The PDK used here is ASAP7 with modified .lib files: the timing, capacitance and power values were changed, while the .lef, .gds and wire RC files are unchanged. All results below are for the modified .lib, and differ from what the original PDK gives.

**src/rtl/pipe_stage_reg.sv**
```systemverilog
// rtl/pipe_stage_reg.sv - generic pipeline boundary register with valid/ready, flush, stall and perf counters.
// Define PIPE_SKID_EN for the two-entry skid build with a registered upstream ready.
module pipe_stage_reg #(
  parameter int DATA_W       = 32,
  parameter bit CLR_ON_FLUSH = 1'b1,
  parameter int CNT_W        = 16
) (
  input  logic              i_clk,
  input  logic              i_rst,
  input  logic              i_valid,
  output logic              o_ready,
  input  logic [DATA_W-1:0] i_data,
  output logic              o_valid,
  input  logic              i_ready,
  output logic [DATA_W-1:0] o_data,
  input  logic              i_stall,
  input  logic              i_flush,
  output logic [CNT_W-1:0]  o_stall_cnt,
  output logic [CNT_W-1:0]  o_kill_cnt
);

  localparam logic [CNT_W-1:0] CNT_MAX = '1;

  logic              main_v_q, main_v_d;
  logic [DATA_W-1:0] main_q, main_d;
  logic              any_valid;
  logic              up_xfer, dn_xfer;
  logic [CNT_W-1:0]  stall_cnt_q, stall_cnt_d;
  logic [CNT_W-1:0]  kill_cnt_q, kill_cnt_d;

  assign o_valid = main_v_q && !i_stall;
  assign o_data  = main_q;
  assign up_xfer = i_valid && o_ready;
  assign dn_xfer = o_valid && i_ready;

`ifdef PIPE_SKID_EN
  logic              skid_v_q, skid_v_d;
  logic [DATA_W-1:0] skid_q, skid_d;
  logic              rdy_q, rdy_d;

  // Upstream ready comes from a flop so i_ready never reaches o_ready.
  assign o_ready   = rdy_q && !i_stall;
  assign any_valid = main_v_q || skid_v_q;
  assign rdy_d     = !skid_v_d;

  always_comb begin
    main_v_d = main_v_q;
    main_d   = main_q;
    skid_v_d = skid_v_q;
    skid_d   = skid_q;
    if (i_flush) begin
      main_v_d = 1'b0;
      skid_v_d = 1'b0;
      if (CLR_ON_FLUSH) begin
        main_d = '0;
        skid_d = '0;
      end
    end else if (!i_stall) begin
      if (dn_xfer) begin
        if (skid_v_q) begin
          main_d   = skid_q;
          skid_v_d = 1'b0;
        end else if (up_xfer) begin
          main_d = i_data;
        end else begin
          main_v_d = 1'b0;
        end
      end else if (up_xfer) begin
        if (!main_v_q) begin
          main_v_d = 1'b1;
          main_d   = i_data;
        end else begin
          skid_v_d = 1'b1;
          skid_d   = i_data;
        end
      end
    end
  end

  always_ff @(posedge i_clk) begin
    if (i_rst) begin
      skid_v_q <= 1'b0;
      skid_q   <= '0;
      rdy_q    <= 1'b1;
    end else begin
      skid_v_q <= skid_v_d;
      skid_q   <= skid_d;
      rdy_q    <= rdy_d;
    end
  end
`else
  assign o_ready   = !i_stall && (!main_v_q || i_ready);
  assign any_valid = main_v_q;

  always_comb begin
    main_v_d = main_v_q;
    main_d   = main_q;
    if (i_flush) begin
      main_v_d = 1'b0;
      if (CLR_ON_FLUSH) main_d = '0;
    end else if (!i_stall) begin
      if (up_xfer) begin
        main_v_d = 1'b1;
        main_d   = i_data;
      end else if (dn_xfer) begin
        main_v_d = 1'b0;
      end
    end
  end
`endif

  always_comb begin
    stall_cnt_d = stall_cnt_q;
    kill_cnt_d  = kill_cnt_q;
    if (i_stall && stall_cnt_q != CNT_MAX) stall_cnt_d = stall_cnt_q + 1'b1;
    if (i_flush && any_valid && kill_cnt_q != CNT_MAX) kill_cnt_d = kill_cnt_q + 1'b1;
  end

  always_ff @(posedge i_clk) begin
    if (i_rst) begin
      main_v_q    <= 1'b0;
      main_q      <= '0;
      stall_cnt_q <= '0;
      kill_cnt_q  <= '0;
    end else begin
      main_v_q    <= main_v_d;
      main_q      <= main_d;
      stall_cnt_q <= stall_cnt_d;
      kill_cnt_q  <= kill_cnt_d;
    end
  end

  assign o_stall_cnt = stall_cnt_q;
  assign o_kill_cnt  = kill_cnt_q;

endmodule

```
**config.mk**
```make
export PLATFORM = asap7
export DESIGN_NAME = pipe_stage_reg
export DESIGN_NICKNAME = d
export VERILOG_FILES = /design/src/rtl/pipe_stage_reg.sv
export SDC_FILE = /design/constraint.sdc
export NUM_CORES = 1
export LEC_CHECK = 0
export BC_NLDM_LIB_FILES = /design/modified/asap7sc7p5t_AO_RVT_FF_nldm_211120.lib /design/modified/asap7sc7p5t_INVBUF_RVT_FF_nldm_220122.lib /design/modified/asap7sc7p5t_OA_RVT_FF_nldm_211120.lib /design/modified/asap7sc7p5t_SIMPLE_RVT_FF_nldm_211120.lib /design/modified/asap7sc7p5t_SEQ_RVT_FF_nldm_220123.lib
export BUFFER_PORTS_ARGS = -buffer_cell BUFx2_ASAP7_75t_R
export CAP_MARGIN = 20
export CORE_MARGIN = 3
export CORE_UTILIZATION = 35
export CORNER = BC
export DETAILED_ROUTE_END_ITERATION = 12
export GPL_ROUTABILITY_DRIVEN = 1
export GPL_TIMING_DRIVEN = 0
export PLACE_DENSITY = 0.64
export SLEW_MARGIN = 15
export SYNTH_ARGS = -nofsm -noshare
export SYNTH_HDL_FRONTEND = slang
export SYNTH_SLANG_ARGS = --single-unit
```
**constraint.sdc**
```tcl
# times in ps, capacitances in fF
create_clock -name i_clk -period 370 [get_ports i_clk]
set_input_delay 37 -clock i_clk [delete_from_list [all_inputs] [get_ports i_clk]]
set_output_delay 37 -clock i_clk [all_outputs]
set_load 0.5 [all_outputs]
```
**asap7_excerpts/config.mk**
```make
# Excerpt of asap7/config.mk
# The design's config.mk overrides what is set with ?=.
export DONT_USE_CELLS          = *x1p*_ASAP7* *xp*_ASAP7*
export DONT_USE_CELLS          += SDF* ICG*
export IO_PLACER_H             ?= M4
export IO_PLACER_V             ?= M5
export PLACE_DENSITY ?= 0.60
export MIN_ROUTING_LAYER       ?= M2
export MIN_CLK_ROUTING_LAYER   ?= M4
export MAX_ROUTING_LAYER       ?= M7
```
**asap7_excerpts/tech.lef**
```lef
# Excerpt of asap7/lef/asap7_tech_1x_201209.lef
LAYER M2
  TYPE ROUTING ;
  DIRECTION HORIZONTAL ;
  WIDTH 0.018 ;
  PITCH 0.045 0.036 ;
END M2
LAYER M3
  TYPE ROUTING ;
  DIRECTION VERTICAL ;
  PITCH 0.036 ;
  WIDTH 0.018 ;
END M3
LAYER M4
  TYPE ROUTING ;
  DIRECTION HORIZONTAL ;
  PITCH 0.048 ;
  WIDTH 0.024 ;
END M4
LAYER M5
  TYPE ROUTING ;
  DIRECTION VERTICAL ;
  PITCH 0.048 ;
  WIDTH 0.024 ;
END M5
LAYER M6
  TYPE ROUTING ;
  DIRECTION HORIZONTAL ;
  PITCH 0.064 ;
  WIDTH 0.032 ;
END M6
LAYER M7
  TYPE ROUTING ;
  DIRECTION VERTICAL ;
  PITCH 0.064 ;
  WIDTH 0.032 ;
  TYPE ROUTING ;
  DIRECTION VERTICAL ;
END M7
# Excerpt of asap7/lef/asap7sc7p5t_28_R_1x_220121a.lef
SITE asap7sc7p5t
  CLASS CORE ;
  SIZE 0.054 BY 0.270 ;
END asap7sc7p5t
```
**asap7_excerpts/setRC.tcl**
```tcl
# Excerpt of asap7/setRC.tcl
# kohm/um and fF/um, for estimates until the routed wires are extracted.
set_layer_rc -layer M2 -resistance 4.62311E-02 -capacitance 1.84542E-01
set_layer_rc -layer M3 -resistance 3.63251E-02 -capacitance 1.53955E-01
set_layer_rc -layer M4 -resistance 2.03083E-02 -capacitance 1.89434E-01
set_layer_rc -layer M5 -resistance 1.93005E-02 -capacitance 1.71593E-01
set_layer_rc -layer M6 -resistance 1.18619E-02 -capacitance 1.76146E-01
set_layer_rc -layer M7 -resistance 1.25311E-02 -capacitance 1.47030E-01
set_wire_rc -signal -resistance 3.23151E-02 -capacitance 1.73323E-01
set_wire_rc -clock -resistance 5.13971E-02 -capacitance 1.44549E-01
```
**asap7_excerpts/modified/cells.lib**
```liberty
/* modified .lib: these are not the original PDK's values */
/* Excerpt of the modified library that the flow read. It holds, for a selection of cell families,
   the type with the most instances after synthesis of run 1. It also covers part of the worst setup
   path after synthesis of run 1. Delay tables are given for some arcs of that path, cut to the rows
   and columns near its slews and loads. The other tables are samples, cut to their first index
   points. All files have the units and conditions of the first. Everything else is left out. */
/* /design/modified/asap7sc7p5t_AO_RVT_FF_nldm_211120.lib (modified) */
library (asap7sc7p5t_AO_RVT_FF_nldm_211120) {
  delay_model : table_lookup;
  capacitive_load_unit (1,ff);
  leakage_power_unit : "1pW";
  time_unit : "1ps";
  voltage_unit : "1V";
  nom_voltage : 0.77;
  lu_table_template (delay_template_7x7_x1) {
    variable_1 : input_net_transition;
    variable_2 : total_output_net_capacitance;
  }
  power_lut_template (power_template_7x7_x1) {
    variable_1 : input_transition_time;
    variable_2 : total_output_net_capacitance;
  }
  cell (AO21x1_ASAP7_75t_R) {
    area : 0.08748;
    leakage_power () {
      value : 104.159;
    }
    pin (Y) {
      direction : output;
      function : "(A1 * A2) + (B)";
      timing () {
        related_pin : "A1";
        timing_sense : positive_unate;
        timing_type : combinational;
        cell_rise (delay_template_7x7_x1) {
          index_1 ("5, 10");
          index_2 ("0.72, 1.44, 2.88");
          values ( \
            "13.5361, 16.0332, 20.5059", \
            "14.4999, 17.0011, 21.4678" \
          );
        }
      }
      internal_power () {
        related_pin : "B";
        when : "(!A1 * !A2)";
        rise_power (power_template_7x7_x1) {
          index_1 ("5, 10");
          index_2 ("0.72, 1.44, 2.88");
          values ( \
            "0.184353, 0.193026, 0.200547", \
            "0.175501, 0.182638, 0.190423" \
          );
        }
      }
    }
    pin (A1) {
      direction : input;
      capacitance : 0.607608;
    }
    pin (A2) {
      direction : input;
      capacitance : 0.62149;
    }
    pin (B) {
      direction : input;
      capacitance : 0.621774;
    }
  }
}
/* /design/modified/asap7sc7p5t_INVBUF_RVT_FF_nldm_220122.lib (modified) */
library (asap7sc7p5t_INVBUF_RVT_FF_nldm_211120) {
  lu_table_template (delay_template_7x7_x1) {
    variable_1 : input_net_transition;
    variable_2 : total_output_net_capacitance;
  }
  cell (BUFx2_ASAP7_75t_R) {
    area : 0.0729;
    leakage_power () {
      value : 76.5412;
    }
    pin (Y) {
      direction : output;
      function : "A";
    }
    pin (A) {
      direction : input;
      capacitance : 0.594353;
    }
  }
  cell (BUFx3_ASAP7_75t_R) {
    area : 0.08748;
    pin (Y) {
      direction : output;
      function : "A";
      timing () {
        related_pin : "A";
        timing_sense : positive_unate;
        timing_type : combinational;
        cell_fall (delay_template_7x7_x1) {
          index_1 ("5, 10");
          index_2 ("5.76, 11.52, 23.04");
          values ( \
            "21.6178, 27.9027, 39.7926", \
            "23.7246, 30.0121, 41.9199" \
          );
        }
      }
    }
    pin (A) {
      direction : input;
      capacitance : 0.714318;
    }
  }
  cell (INVx1_ASAP7_75t_R) {
    area : 0.04374;
    leakage_power () {
      value : 27.7238;
    }
    pin (Y) {
      direction : output;
      function : "!A";
      timing () {
        related_pin : "A";
        timing_sense : negative_unate;
        timing_type : combinational;
        cell_rise (delay_template_7x7_x1) {
          index_1 ("5, 10");
          index_2 ("0.72, 1.44");
          values ( \
            "3.65512, 5.04493", \
            "4.69528, 6.22841" \
          );
        }
      }
    }
    pin (A) {
      direction : input;
      capacitance : 0.642693;
    }
  }
}
/* /design/modified/asap7sc7p5t_OA_RVT_FF_nldm_211120.lib (modified) */
library (asap7sc7p5t_OA_RVT_FF_nldm_211120) {
  lu_table_template (delay_template_7x7_x1) {
    variable_1 : input_net_transition;
    variable_2 : total_output_net_capacitance;
  }
  power_lut_template (power_template_7x7_x1) {
    variable_1 : input_transition_time;
    variable_2 : total_output_net_capacitance;
  }
  cell (OA211x2_ASAP7_75t_R) {
    area : 0.11664;
    leakage_power () {
      value : 117.561;
    }
    pin (Y) {
      direction : output;
      function : "(A1 * B * C) + (A2 * B * C)";
      timing () {
        related_pin : "A1";
        timing_sense : positive_unate;
        timing_type : combinational;
        cell_rise (delay_template_7x7_x1) {
          index_1 ("5, 10, 20");
          index_2 ("1.44, 2.88");
          values ( \
            "17.4231, 20.0191", \
            "18.7008, 21.2108", \
            "21.1609, 23.7317" \
          );
        }
      }
      internal_power () {
        related_pin : "C";
        when : "(!A1 * A2 * B)";
        rise_power (power_template_7x7_x1) {
          index_1 ("5, 10");
          index_2 ("1.44, 2.88");
          values ( \
            "0.435368, 0.446749", \
            "0.43133, 0.442327" \
          );
        }
      }
    }
    pin (A1) {
      direction : input;
      capacitance : 0.573636;
    }
    pin (A2) {
      direction : input;
      capacitance : 0.604644;
    }
    pin (B) {
      direction : input;
      capacitance : 0.463238;
    }
    pin (C) {
      direction : input;
      capacitance : 0.474097;
    }
  }
}
/* /design/modified/asap7sc7p5t_SIMPLE_RVT_FF_nldm_211120.lib (modified) */
library (asap7sc7p5t_SIMPLE_RVT_FF_nldm_250407) {
  lu_table_template (delay_template_7x7) {
    variable_1 : input_net_transition;
    variable_2 : total_output_net_capacitance;
  }
  cell (AND2x2_ASAP7_75t_R) {
    area : 0.08748;
    cell_leakage_power : 132.515;
    leakage_power () {
      value : 132.515;
    }
    pin (Y) {
      direction : output;
      function : "(A * B)";
      timing () {
        related_pin : "B";
        timing_sense : positive_unate;
        timing_type : combinational;
        cell_rise (delay_template_7x7) {
          index_1 ("5, 10");
          index_2 ("1.44, 2.88, 5.76");
          values ( \
            "14.8437, 17.4053, 21.8097", \
            "16.3275, 18.8781, 23.2962" \
          );
        }
      }
    }
    pin (A) {
      direction : input;
      capacitance : 0.480698;
    }
    pin (B) {
      direction : input;
      capacitance : 0.490459;
    }
  }
  cell (NAND2x1_ASAP7_75t_R) {
    area : 0.08748;
    cell_leakage_power : 74.4833;
    leakage_power () {
      value : 74.4833;
    }
    pin (Y) {
      direction : output;
      function : "(!A) + (!B)";
      timing () {
        related_pin : "A";
        timing_sense : negative_unate;
        timing_type : combinational;
        cell_rise (delay_template_7x7) {
          index_1 ("5, 10, 20");
          index_2 ("0.72, 1.44");
          values ( \
            "7.91004, 9.95234", \
            "9.58186, 11.6364", \
            "12.5402, 14.9847" \
          );
        }
      }
    }
    pin (A) {
      direction : input;
      capacitance : 0.917133;
    }
    pin (B) {
      direction : input;
      capacitance : 0.918467;
    }
  }
  cell (NOR2x1_ASAP7_75t_R) {
    area : 0.08748;
    cell_leakage_power : 66.5157;
    leakage_power () {
      value : 66.5157;
    }
    pin (Y) {
      direction : output;
      function : "(!A * !B)";
      timing () {
        related_pin : "A";
        timing_sense : negative_unate;
        timing_type : combinational;
        cell_rise (delay_template_7x7) {
          index_1 ("5, 10");
          index_2 ("0.72, 1.44, 2.88");
          values ( \
            "8.71783, 11.145, 15.8923", \
            "10.2837, 12.7884, 17.5594" \
          );
        }
      }
    }
    pin (A) {
      direction : input;
      capacitance : 0.849763;
    }
    pin (B) {
      direction : input;
      capacitance : 0.861268;
    }
  }
  cell (OR3x1_ASAP7_75t_R) {
    area : 0.08748;
    cell_leakage_power : 67.7102;
    leakage_power () {
      value : 67.7102;
    }
    pin (Y) {
      direction : output;
      function : "(A) + (B) + (C)";
    }
    pin (A) {
      direction : input;
      capacitance : 0.705991;
    }
    pin (B) {
      direction : input;
      capacitance : 0.662242;
    }
    pin (C) {
      direction : input;
      capacitance : 0.697969;
    }
  }
  cell (OR5x1_ASAP7_75t_R) {
    area : 0.11664;
    pin (Y) {
      direction : output;
      function : "(A) + (B) + (C) + (D) + (E)";
      timing () {
        related_pin : "D";
        timing_sense : positive_unate;
        timing_type : combinational;
        cell_fall (delay_template_7x7) {
          index_1 ("20, 40");
          index_2 ("0.72, 1.44");
          values ( \
            "37.2983, 40.8242", \
            "40.3952, 43.9532" \
          );
        }
      }
    }
    pin (A) {
      direction : input;
      capacitance : 0.612727;
    }
    pin (B) {
      direction : input;
      capacitance : 0.564276;
    }
    pin (C) {
      direction : input;
      capacitance : 0.562112;
    }
    pin (D) {
      direction : input;
      capacitance : 0.56255;
    }
    pin (E) {
      direction : input;
      capacitance : 0.606581;
    }
  }
  cell (XNOR2x2_ASAP7_75t_R) {
    area : 0.16038;
    cell_leakage_power : 262.421;
    leakage_power () {
      value : 262.421;
    }
    pin (Y) {
      direction : output;
      function : "(A * B) + (!A * !B)";
      timing () {
        related_pin : "B";
        timing_sense : non_unate;
        timing_type : combinational;
        cell_rise (delay_template_7x7) {
          index_1 ("10, 20");
          index_2 ("1.44, 2.88");
          values ( \
            "17.1809, 18.9711", \
            "19.262, 21.0511" \
          );
        }
      }
    }
    pin (A) {
      direction : input;
      capacitance : 0.85497;
    }
    pin (B) {
      direction : input;
      capacitance : 0.801329;
    }
  }
}
/* /design/modified/asap7sc7p5t_SEQ_RVT_FF_nldm_220123.lib (modified) */
library (asap7sc7p5t_SEQ_RVT_FF_nldm_220123) {
  lu_table_template (delay_template_7x7) {
    variable_1 : input_net_transition;
    variable_2 : total_output_net_capacitance;
  }
  power_lut_template (passive_power_template_7x1) {
    variable_1 : input_transition_time;
  }
  cell (DFFHQNx1_ASAP7_75t_R) {
    area : 0.2916;
    leakage_power () {
      value : 195.907;
    }
    pin (QN) {
      direction : output;
      function : "IQN";
      timing () {
        related_pin : "CLK";
        timing_sense : non_unate;
        timing_type : rising_edge;
        cell_fall (delay_template_7x7) {
          index_1 ("5, 10");
          index_2 ("1.44, 2.88");
          values ( \
            "31.4943, 36.5776", \
            "32.839, 37.9236" \
          );
        }
      }
    }
    pin (CLK) {
      direction : input;
      capacitance : 0.417608;
      internal_power () {
        when : "(!D * !QN)";
        fall_power (passive_power_template_7x1) {
          index_1 ("5, 10");
          values ( \
            "0.795632, 0.78921" \
          );
        }
      }
    }
    pin (D) {
      direction : input;
      capacitance : 0.49708;
    }
    ff (IQN,IQNN) {
      clocked_on : "CLK";
      next_state : "!D";
    }
  }
}
```
The following results are with the modified .lib, not the original.
### The excerpt's cells in the synthesized netlist of run 1

Cells by type
* INVx1: count 70, area of all instances 3.062 µm²
* DFFHQNx1: count 65, area of all instances 18.954 µm²
* OA211x2: count 38, area of all instances 4.432 µm²
* AO21x1: count 37, area of all instances 3.237 µm²
* BUFx2: count 15, area of all instances 1.094 µm²
* AND2x2: count 14, area of all instances 1.225 µm²
* XNOR2x2: count 13, area of all instances 2.085 µm²
* OR3x1: count 11, area of all instances 0.962 µm²
* NOR2x1: count 7, area of all instances 0.612 µm²
* OR5x1: count 4, area of all instances 0.467 µm²
* NAND2x1: count 4, area of all instances 0.350 µm²
* BUFx3: count 3, area of all instances 0.262 µm²
* types not in the excerpt (15): count 49, area of all instances 5.657 µm²
* total: count 330, area of all instances 42.399 µm²

### Slew, load and delay along the worst setup path after synthesis of run 1

No wires, ideal clock.

* path kind: register to register
* launch clock arrival: 0.0 ps

Arcs
* DFFHQNx1: pins CLK->QN, edges rise->fall, input slew 0.0 ps, load capacitance 2.72 fF, cell delay 34.7 ps
* OR5x1: pins D->Y, edges fall->fall, input slew 21.1 ps, load capacitance 1.32 fF, cell delay 40.4 ps
* OR2x2: pins B->Y, edges fall->fall, input slew 16.4 ps, load capacitance 1.42 fF, cell delay 21.8 ps
* BUFx3: pins A->Y, edges fall->fall, input slew 8.9 ps, load capacitance 7.18 fF, cell delay 24.8 ps
* OR5x1: pins C->Y, edges fall->fall, input slew 19.7 ps, load capacitance 0.73 fF, cell delay 36.0 ps
* XNOR2x2: pins B->Y, edges fall->rise, input slew 12.9 ps, load capacitance 0.49 fF, cell delay 16.6 ps
* AND2x2: pins B->Y, edges rise->rise, input slew 4.9 ps, load capacitance 0.50 fF, cell delay 13.1 ps

* data arrival time: 187.4 ps
* data required time: 356.8 ps
* path slack: 169.4 ps

The following results are with the modified .lib, not the original.
==> flow_metrics.env, run 1 <==
export IMPL_first_pass_iters=4
export IMPL_dp_hpwl_um=910
export IMPL_post_route_cell_area_um2=56.1
export IMPL_fin_crit_sh=0.663
export IMPL_period_needed_ps=245
export IMPL_grt_pass1_wl_um=1770
export IMPL_synth_seq_cells=65
export IMPL_max_clock_freq_ghz=4.07
export IMPL_yosysTopAreaCell="DFFHQNx1"
export IMPL_syn_area_um2=42.4
export IMPL_skew_ps=3.03
export IMPL_synth_distinct_cells=27
export IMPL_die_w_um=17.0
export IMPL_clk_latency_ps=61
export IMPL_mostFrequentLayoutCells="151 x BUFx2, 70 x INVx1, 65 x DFFHQNx1"
export IMPL_top_usage_layer="M2"
export IMPL_m4_usage=0.0362
export IMPL_p_leak_uw=0.0399
export IMPL_synth_top_area_share=0.447
export IMPL_worst_slew_pin_transition_ps=50.9
export IMPL_cap_violations=0
export IMPL_cts_clk_slew_worst_paths_ps=19
export IMPL_num_vias=3384
export IMPL_place_area_um2=52.1
export IMPL_root_buffer="BUFx4"
export IMPL_final_max_slew_violation_count=0
export IMPL_overflow=0
export IMPL_worstHoldPathType="input pin to register"
export IMPL_diodes=0
export IMPL_ys_top_cells_by_area="DFFHQNx1 45%, OA211x2 10%, AO21x1 7.6%"
export IMPL_yosysSeqAreaShare=0.447
export IMPL_syn_area_per_cell_um2=0.128
export IMPL_r2r_end="o_kill_cnt[15]"
export IMPL_total_power_uw=536
export IMPL_required_ps=333
export IMPL_finish_utilization=0.486
export IMPL_wirelength_um=1160
export IMPL_cts_tree="done"
export IMPL_p_per_area_mw_per_mm2=9560
export IMPL_critPathArrivalTime_ps=208
export IMPL_htree_levels=3
export IMPL_num_rows=39
export IMPL_startpoint_type="register"
export IMPL_coreArea_um2=115
export IMPL_die_h_um=17.0
export IMPL_drt_iter0_markers=71
export IMPL_via_per_inst=6.05
export IMPL_gr_usage_all_layers=0.0491
export IMPL_cts_sinks=65
export IMPL_fin_nets=514
export IMPL_reg2reg_depth=5
export IMPL_drive_gt1_frac=0.526
export IMPL_grt_max_degree=11
export IMPL_placed_cells=510
export IMPL_ioPinCount=104
export IMPL_status="complete, no violations"
export IMPL_die_area_um2=289
export IMPL_endpoint="o_ready"
export IMPL_setup_viol=0
export IMPL_timing_slew_headroom=0.841
export IMPL_ctsLongestPathBuffers=2
export IMPL_tns_ps=0
export IMPL_start_util=0.367
export IMPL_cts_made_buffers=9
export IMPL_io_buffers=102
export IMPL_grt_pass1_vias=3256
export IMPL_fillCellCount=636
export IMPL_finalNonFillerCells=559
export IMPL_syn_nets=368
export IMPL_cts_setup_buffers=0
export IMPL_swShare=0.204
export IMPL_pwr_share_comb=0.126
export IMPL_area_delta_synth_final_pct=32.3
export IMPL_cp_max_fo=10
export IMPL_rrSetupSlack_ps=156
export IMPL_gp_congestion=0.504
export IMPL_end_kind="output port"
export IMPL_r2r_start="o_kill_cnt[0]"
export IMPL_power_frac_seq=0.555
export IMPL_yosysWarnings=1
export IMPL_drc=0
export IMPL_use_m3=0.0810
export IMPL_antenna_left=0
export IMPL_power_frac_clock=0.319
export IMPL_rsz0062_at_grt="no"
export IMPL_ir_drop_mv=4.26
export IMPL_crit_type="register to output port"
export IMPL_mostFrequentLayoutCell="BUFx2"
export IMPL_finalHoldViolations=0
export IMPL_p_sw_uw=109
export IMPL_p_int_uw=427
export IMPL_routedWlPerCell_um=2.07
export IMPL_startpoint="any_valid"
export IMPL_m2_usage=0.0988
export IMPL_synth_cells=330
## kinds of logic after synthesis
| family | Yosys count | synth area share |
|---|---|---|
| buffers and inverters | 88 | 0.104 |
| and+or+nand+nor | 73 | 0.171 |
| xor gates and xnor gates | 13 | 0.0492 |
| DFF | 65 | 0.447 |
| AOI/OAI and AO/OA | 91 | 0.228 |
## worst max-delay path: stages (launching register included)
cell and delay, ps:
DFFHQNx1 33, BUFx3 25, OA21x2 25, BUFx2 35, BUFx2 26
## sequential cells by signal, summed over array words and instances (netlist names)
name and count:
o_stall_cnt 16, o_kill_cnt 16, o_data 32, any_valid 1
## layer usage
| layer | up-vias | routed length (µm) |
|---|---|---|
| M1 | 1392 | - |
| M2 | 1747 | 446 |
| M3 | 177 | 462 |
| M4 | 68 | 154 |
| M5 | 0 | 96 |
| M6 | 0 | 0 |
| M7 | - | 0 |
## synthesized netlist by cell type
| cell type | n |
|---|---|
| AND3x1 | 5 |
| OA21x2 | 4 |
| OR3x1 | 11 |
| OA211x2 | 38 |
| BUFx3 | 3 |
| INVx1 | 70 |
| NOR2x1 | 7 |
| AOI221x1 | 1 |
| OR4x1 | 9 |
| DFFHQNx1 | 65 |
| OAI21x1 | 6 |
| AND3x2 | 1 |
| NAND2x1 | 4 |
| OR4x2 | 3 |
| AOI21x1 | 3 |
| NOR3x2 | 1 |
| AND2x2 | 14 |
| OR5x1 | 4 |
| OR2x2 | 7 |
| AO21x1 | 37 |
| OR3x2 | 2 |
| AND5x1 | 1 |
| AOI211x1 | 2 |
| XNOR2x2 | 13 |
| NOR3x1 | 3 |
| BUFx2 | 15 |
| OR3x4 | 1 |
## through the flow
step	setup WS (ps)	hold slack, ps
after detailed placement	160	35.7
after global placement	162	35.0
after CTS	120	10.2
final	125	13.4
after floorplan	169	33.9
after global routing	113	8.26
## power groups by stage
stage,registers [µW],logic (µW),clock network (µW)
floorplan,308,40.7,0
CTS,297,68.5,175
global route,297,71.7,184
detailed placement,308,60.6,0
finish,297,67.7,171
global placement,308,60.3,0
## timing repair
item / 4_1_cts / 5_1_grt
endpoints found under the hold margin: 33 / 0
hold buffers: 33 / 0
setup endpoints to repair: 0 / 0
gates resized for setup: 0 / 0
## cell type report
class | count | area (µm²) | area share
Buffer | 18 | 1.36 | 0.0242
Clock buffer | 14 | 1.46 | 0.0260
Clock inverter | 2 | 0.117 | 0.00208
Inverter | 70 | 3.06 | 0.0546
Multi-Input combinational cell | 177 | 19.0 | 0.339
Sequential cell | 65 | 19.0 | 0.338
Tap cell | 78 | 2.27 | 0.0406
Timing Repair Buffer | 135 | 9.84 | 0.175
## how the worst min path moves through the flow
stage / from / to / slack [ps] / cells past startpoint
2_1_floorplan: o_stall_cnt[15] / o_stall_cnt[15] / 34 / 1
3_3_place_gp: o_kill_cnt[15] / o_kill_cnt[15] / 35 / 1
3_5_place_dp: o_stall_cnt[15] / o_stall_cnt[15] / 36 / 1
4_1_cts: i_stall / o_stall_cnt[1] / 10 / 3
5_1_grt: i_stall / o_stall_cnt[1] / 8 / 3
6_report: i_stall / o_stall_cnt[1] / 13 / 3
Power figures use the tool's default switching activity.
==> run 2, diff against run 1 <==
ABC_AREA = 1   (was default)
PLACE_DENSITY = 0.65   (was 0.64)
clock period = 225 ps   (was 370 ps; I/O delays follow)
The following results are with the modified .lib, not the original.
==> flow_metrics.env, run 2 <==
export IMPL_status="complete, no violations"
export IMPL_cts_setup_buffers=0
export IMPL_routed_wl_m4_um=249
export IMPL_cts_made_buffers=9
export IMPL_r2r_start="o_kill_cnt[0]"
export IMPL_m4_usage=0.0504
export IMPL_p_leak_uw=0.0463
export IMPL_die_w_um=18.2
export IMPL_drt_iter0_markers=44
export IMPL_top_usage_layer="M2"
export IMPL_yosysTopAreaCell="DFFHQNx1"
export IMPL_max_clock_freq_ghz=4.82
export IMPL_mostFrequentLayoutCells="176 x BUFx2, 98 x INVx1, 65 x DFFHQNx1"
export IMPL_routedWlPerCell_um=1.88
export IMPL_clk_latency_ps=62
export IMPL_cts_tree="done"
export IMPL_total_power_uw=906
export IMPL_cpMostUsedCell="NOR2x2"
export IMPL_cts_sinks=65
export IMPL_r2r_end="o_kill_cnt[14]"
export IMPL_htree_levels=3
export IMPL_ir_drop_mv=3.29
export IMPL_syn_area_per_cell_um2=0.117
export IMPL_root_buffer="BUFx4"
export IMPL_reg2reg_depth=8
export IMPL_largest_register_ffs=32
export IMPL_via_per_inst=5.71
export IMPL_path_depth=8
export IMPL_startpoint_type="register"
export IMPL_first_pass_iters=3
export IMPL_yosysSeqAreaShare=0.362
export IMPL_use_m3=0.0910
export IMPL_finalHoldViolations=0
export IMPL_wirelength_um=1360
export IMPL_cp_slowest_cell="DFFHQNx1"
export IMPL_drc=0
export IMPL_cp_max_fo=10
export IMPL_rrSetupSlack_ps=18
export IMPL_cts_resized=0
export IMPL_antenna_left=0
export IMPL_finalNonFillerCells=723
export IMPL_m2_usage=0.0918
export IMPL_coreArea_um2=145
export IMPL_grt_pass1_vias=4019
export IMPL_ctsLongestPathBuffers=2
export IMPL_timing_slew_headroom=0.734
export IMPL_yosysWarnings=1
export IMPL_placed_cells=640
export IMPL_synth_cells=449
export IMPL_grt_max_degree=13
export IMPL_endpoint="o_kill_cnt[14]"
export IMPL_finish_utilization=0.475
export IMPL_cts_clk_slew_worst_paths_ps=20
export IMPL_tns_ps=0
export IMPL_gr_usage_all_layers=0.0505
export IMPL_diodes=0
export IMPL_m2_length_um=467
export IMPL_setup_viol=0
export IMPL_final_max_slew_violation_count=0
export IMPL_area_delta_synth_final_pct=31.3
export IMPL_grt_pass1_wl_um=2090
export IMPL_synth_top_area_share=0.362
export IMPL_end_kind="register"
export IMPL_worst_slew_pin_transition_ps=85.2
export IMPL_startpoint="o_kill_cnt[0]"
export IMPL_wl_m3_um=576
export IMPL_mostFrequentLayoutCell="BUFx2"
export IMPL_synth_ff_type="DFFHQNx1"
export IMPL_rsz0062_at_grt="no"
export IMPL_synthTopCellsByCount="98 x INVx1, 65 x DFFHQNx1, 63 x OA21x2, 57 x NAND2x1, 49 x NOR2x1"
export IMPL_max_stage_delay_ps=44
export IMPL_hold_ws_ps=5.01
export IMPL_synth_distinct_cells=22
export IMPL_critPathArrivalTime_ps=263
export IMPL_cpLargestDelayFamily="simple AND/OR/NAND/NOR gates"
export IMPL_path_cells="NOR2x2, NAND2x2, NOR2x2, AOI21x1, BUFx6f, OA21x2, NAND2x1, INVx2"
export IMPL_ys_top_cells_by_area="DFFHQNx1 36%, OA21x2 12%, NAND2x1 9.5%"
export IMPL_drive_gt1_frac=0.471
export IMPL_synthArstFlopShare=0
export IMPL_die_area_um2=333
export IMPL_num_vias=4129
export IMPL_num_rows=44
export IMPL_crit_type="register to register"
export IMPL_synth_seq_cells=65
export IMPL_overflow=0
export IMPL_p_per_area_mw_per_mm2=13200
export IMPL_worstHoldPathType="input pin to register"
export IMPL_fin_crit_sh=0.922
export IMPL_yosys_cell_count_top_type="INVx1"
export IMPL_path_buf_inv=2
export IMPL_gp_congestion=0.524
export IMPL_io_buffers=103
export IMPL_skew_ps=2.67
export IMPL_dp_hpwl_um=1080
export IMPL_die_h_um=18.2
export IMPL_syn_nets=487
export IMPL_cap_violations=0
export IMPL_start_util=0.362
export IMPL_ioPinCount=104
export IMPL_fin_nets=668
export IMPL_required_ps=281
export IMPL_syn_area_um2=52.4
export IMPL_period_needed_ps=207
==> run 2: metal layers <==
layer  share of wire  vias up
M3              0.42      223
M2              0.34     2116
M6                 0        0
M4              0.18       56
M1                 -     1734
M5             0.048        0
M7                 0        -
==> run 2: per-stage QoR <==
step	cell area, µm²	setup slack [ps]
3_5_place_dp	62.5	14.6
3_3_place_gp	62.5	15.0
5_1_grt	68.8	8.50
2_1_floorplan	52.4	32.1
4_1_cts	68.7	16.7
6_report	68.8	17.6
==> run 2: worst register-to-register path, stage by stage (launching register included) <==
cell and delay [ps]:
DFFHQNx1 44, NOR2x2 21, NAND2x2 18, NOR2x2 25
AOI21x1 30, BUFx6f 33, OA21x2 19, NAND2x1 7
INVx2 4
==> run 2: cell families (layout without fill, tap and decap cells) <==
family | after synthesis | after routing | share of synthesized area
DFF | 65 | 65 | 0.362
buffers and inverters | 118 | 304 | 0.111
and+or+nand+nor | 139 | 139 | 0.257
AOI/OAI and AO/OA | 120 | 120 | 0.248
xor gates and xnor gates | 7 | 7 | 0.0214
==> run 2: layout make-up <==
class                   instances  area [µm²]
repair buffers                170        12.4
clock inverters                 7       0.510
inverters                     105        4.69
clock buffers                   9       0.919
flip-flops and latches         65        19.0
multi-input cells             266        27.6
plain buffers                  13        1.14
well taps                      88        2.57
fillers                       776        76.2
==> run 2: worst min-delay path by stage <==
stage,from,end,slack (ps),cells past startpoint
global placement,o_stall_cnt[15],o_stall_cnt[15],36,1
floorplan,i_rst,o_kill_cnt[6],30,2
finish,i_rst,o_kill_cnt[6],5,4
CTS,i_data[2],o_data[2],0.05,4
global route,i_rst,o_stall_cnt[6],3,4
detailed placement,o_stall_cnt[15],o_stall_cnt[15],37,1
==> run 2: repair_timing <==
action                     in CTS  in global routing
hold buffers                   65                  2
setup endpoints to repair       0                  0
hold endpoints to repair       37                  2
==> run 2: power by group <==
part,total (µW),switching [µW],internal [µW]
registers,492,6.22,486
clock network,262,156,107
logic,152,58.3,93.3
total,906,220,686
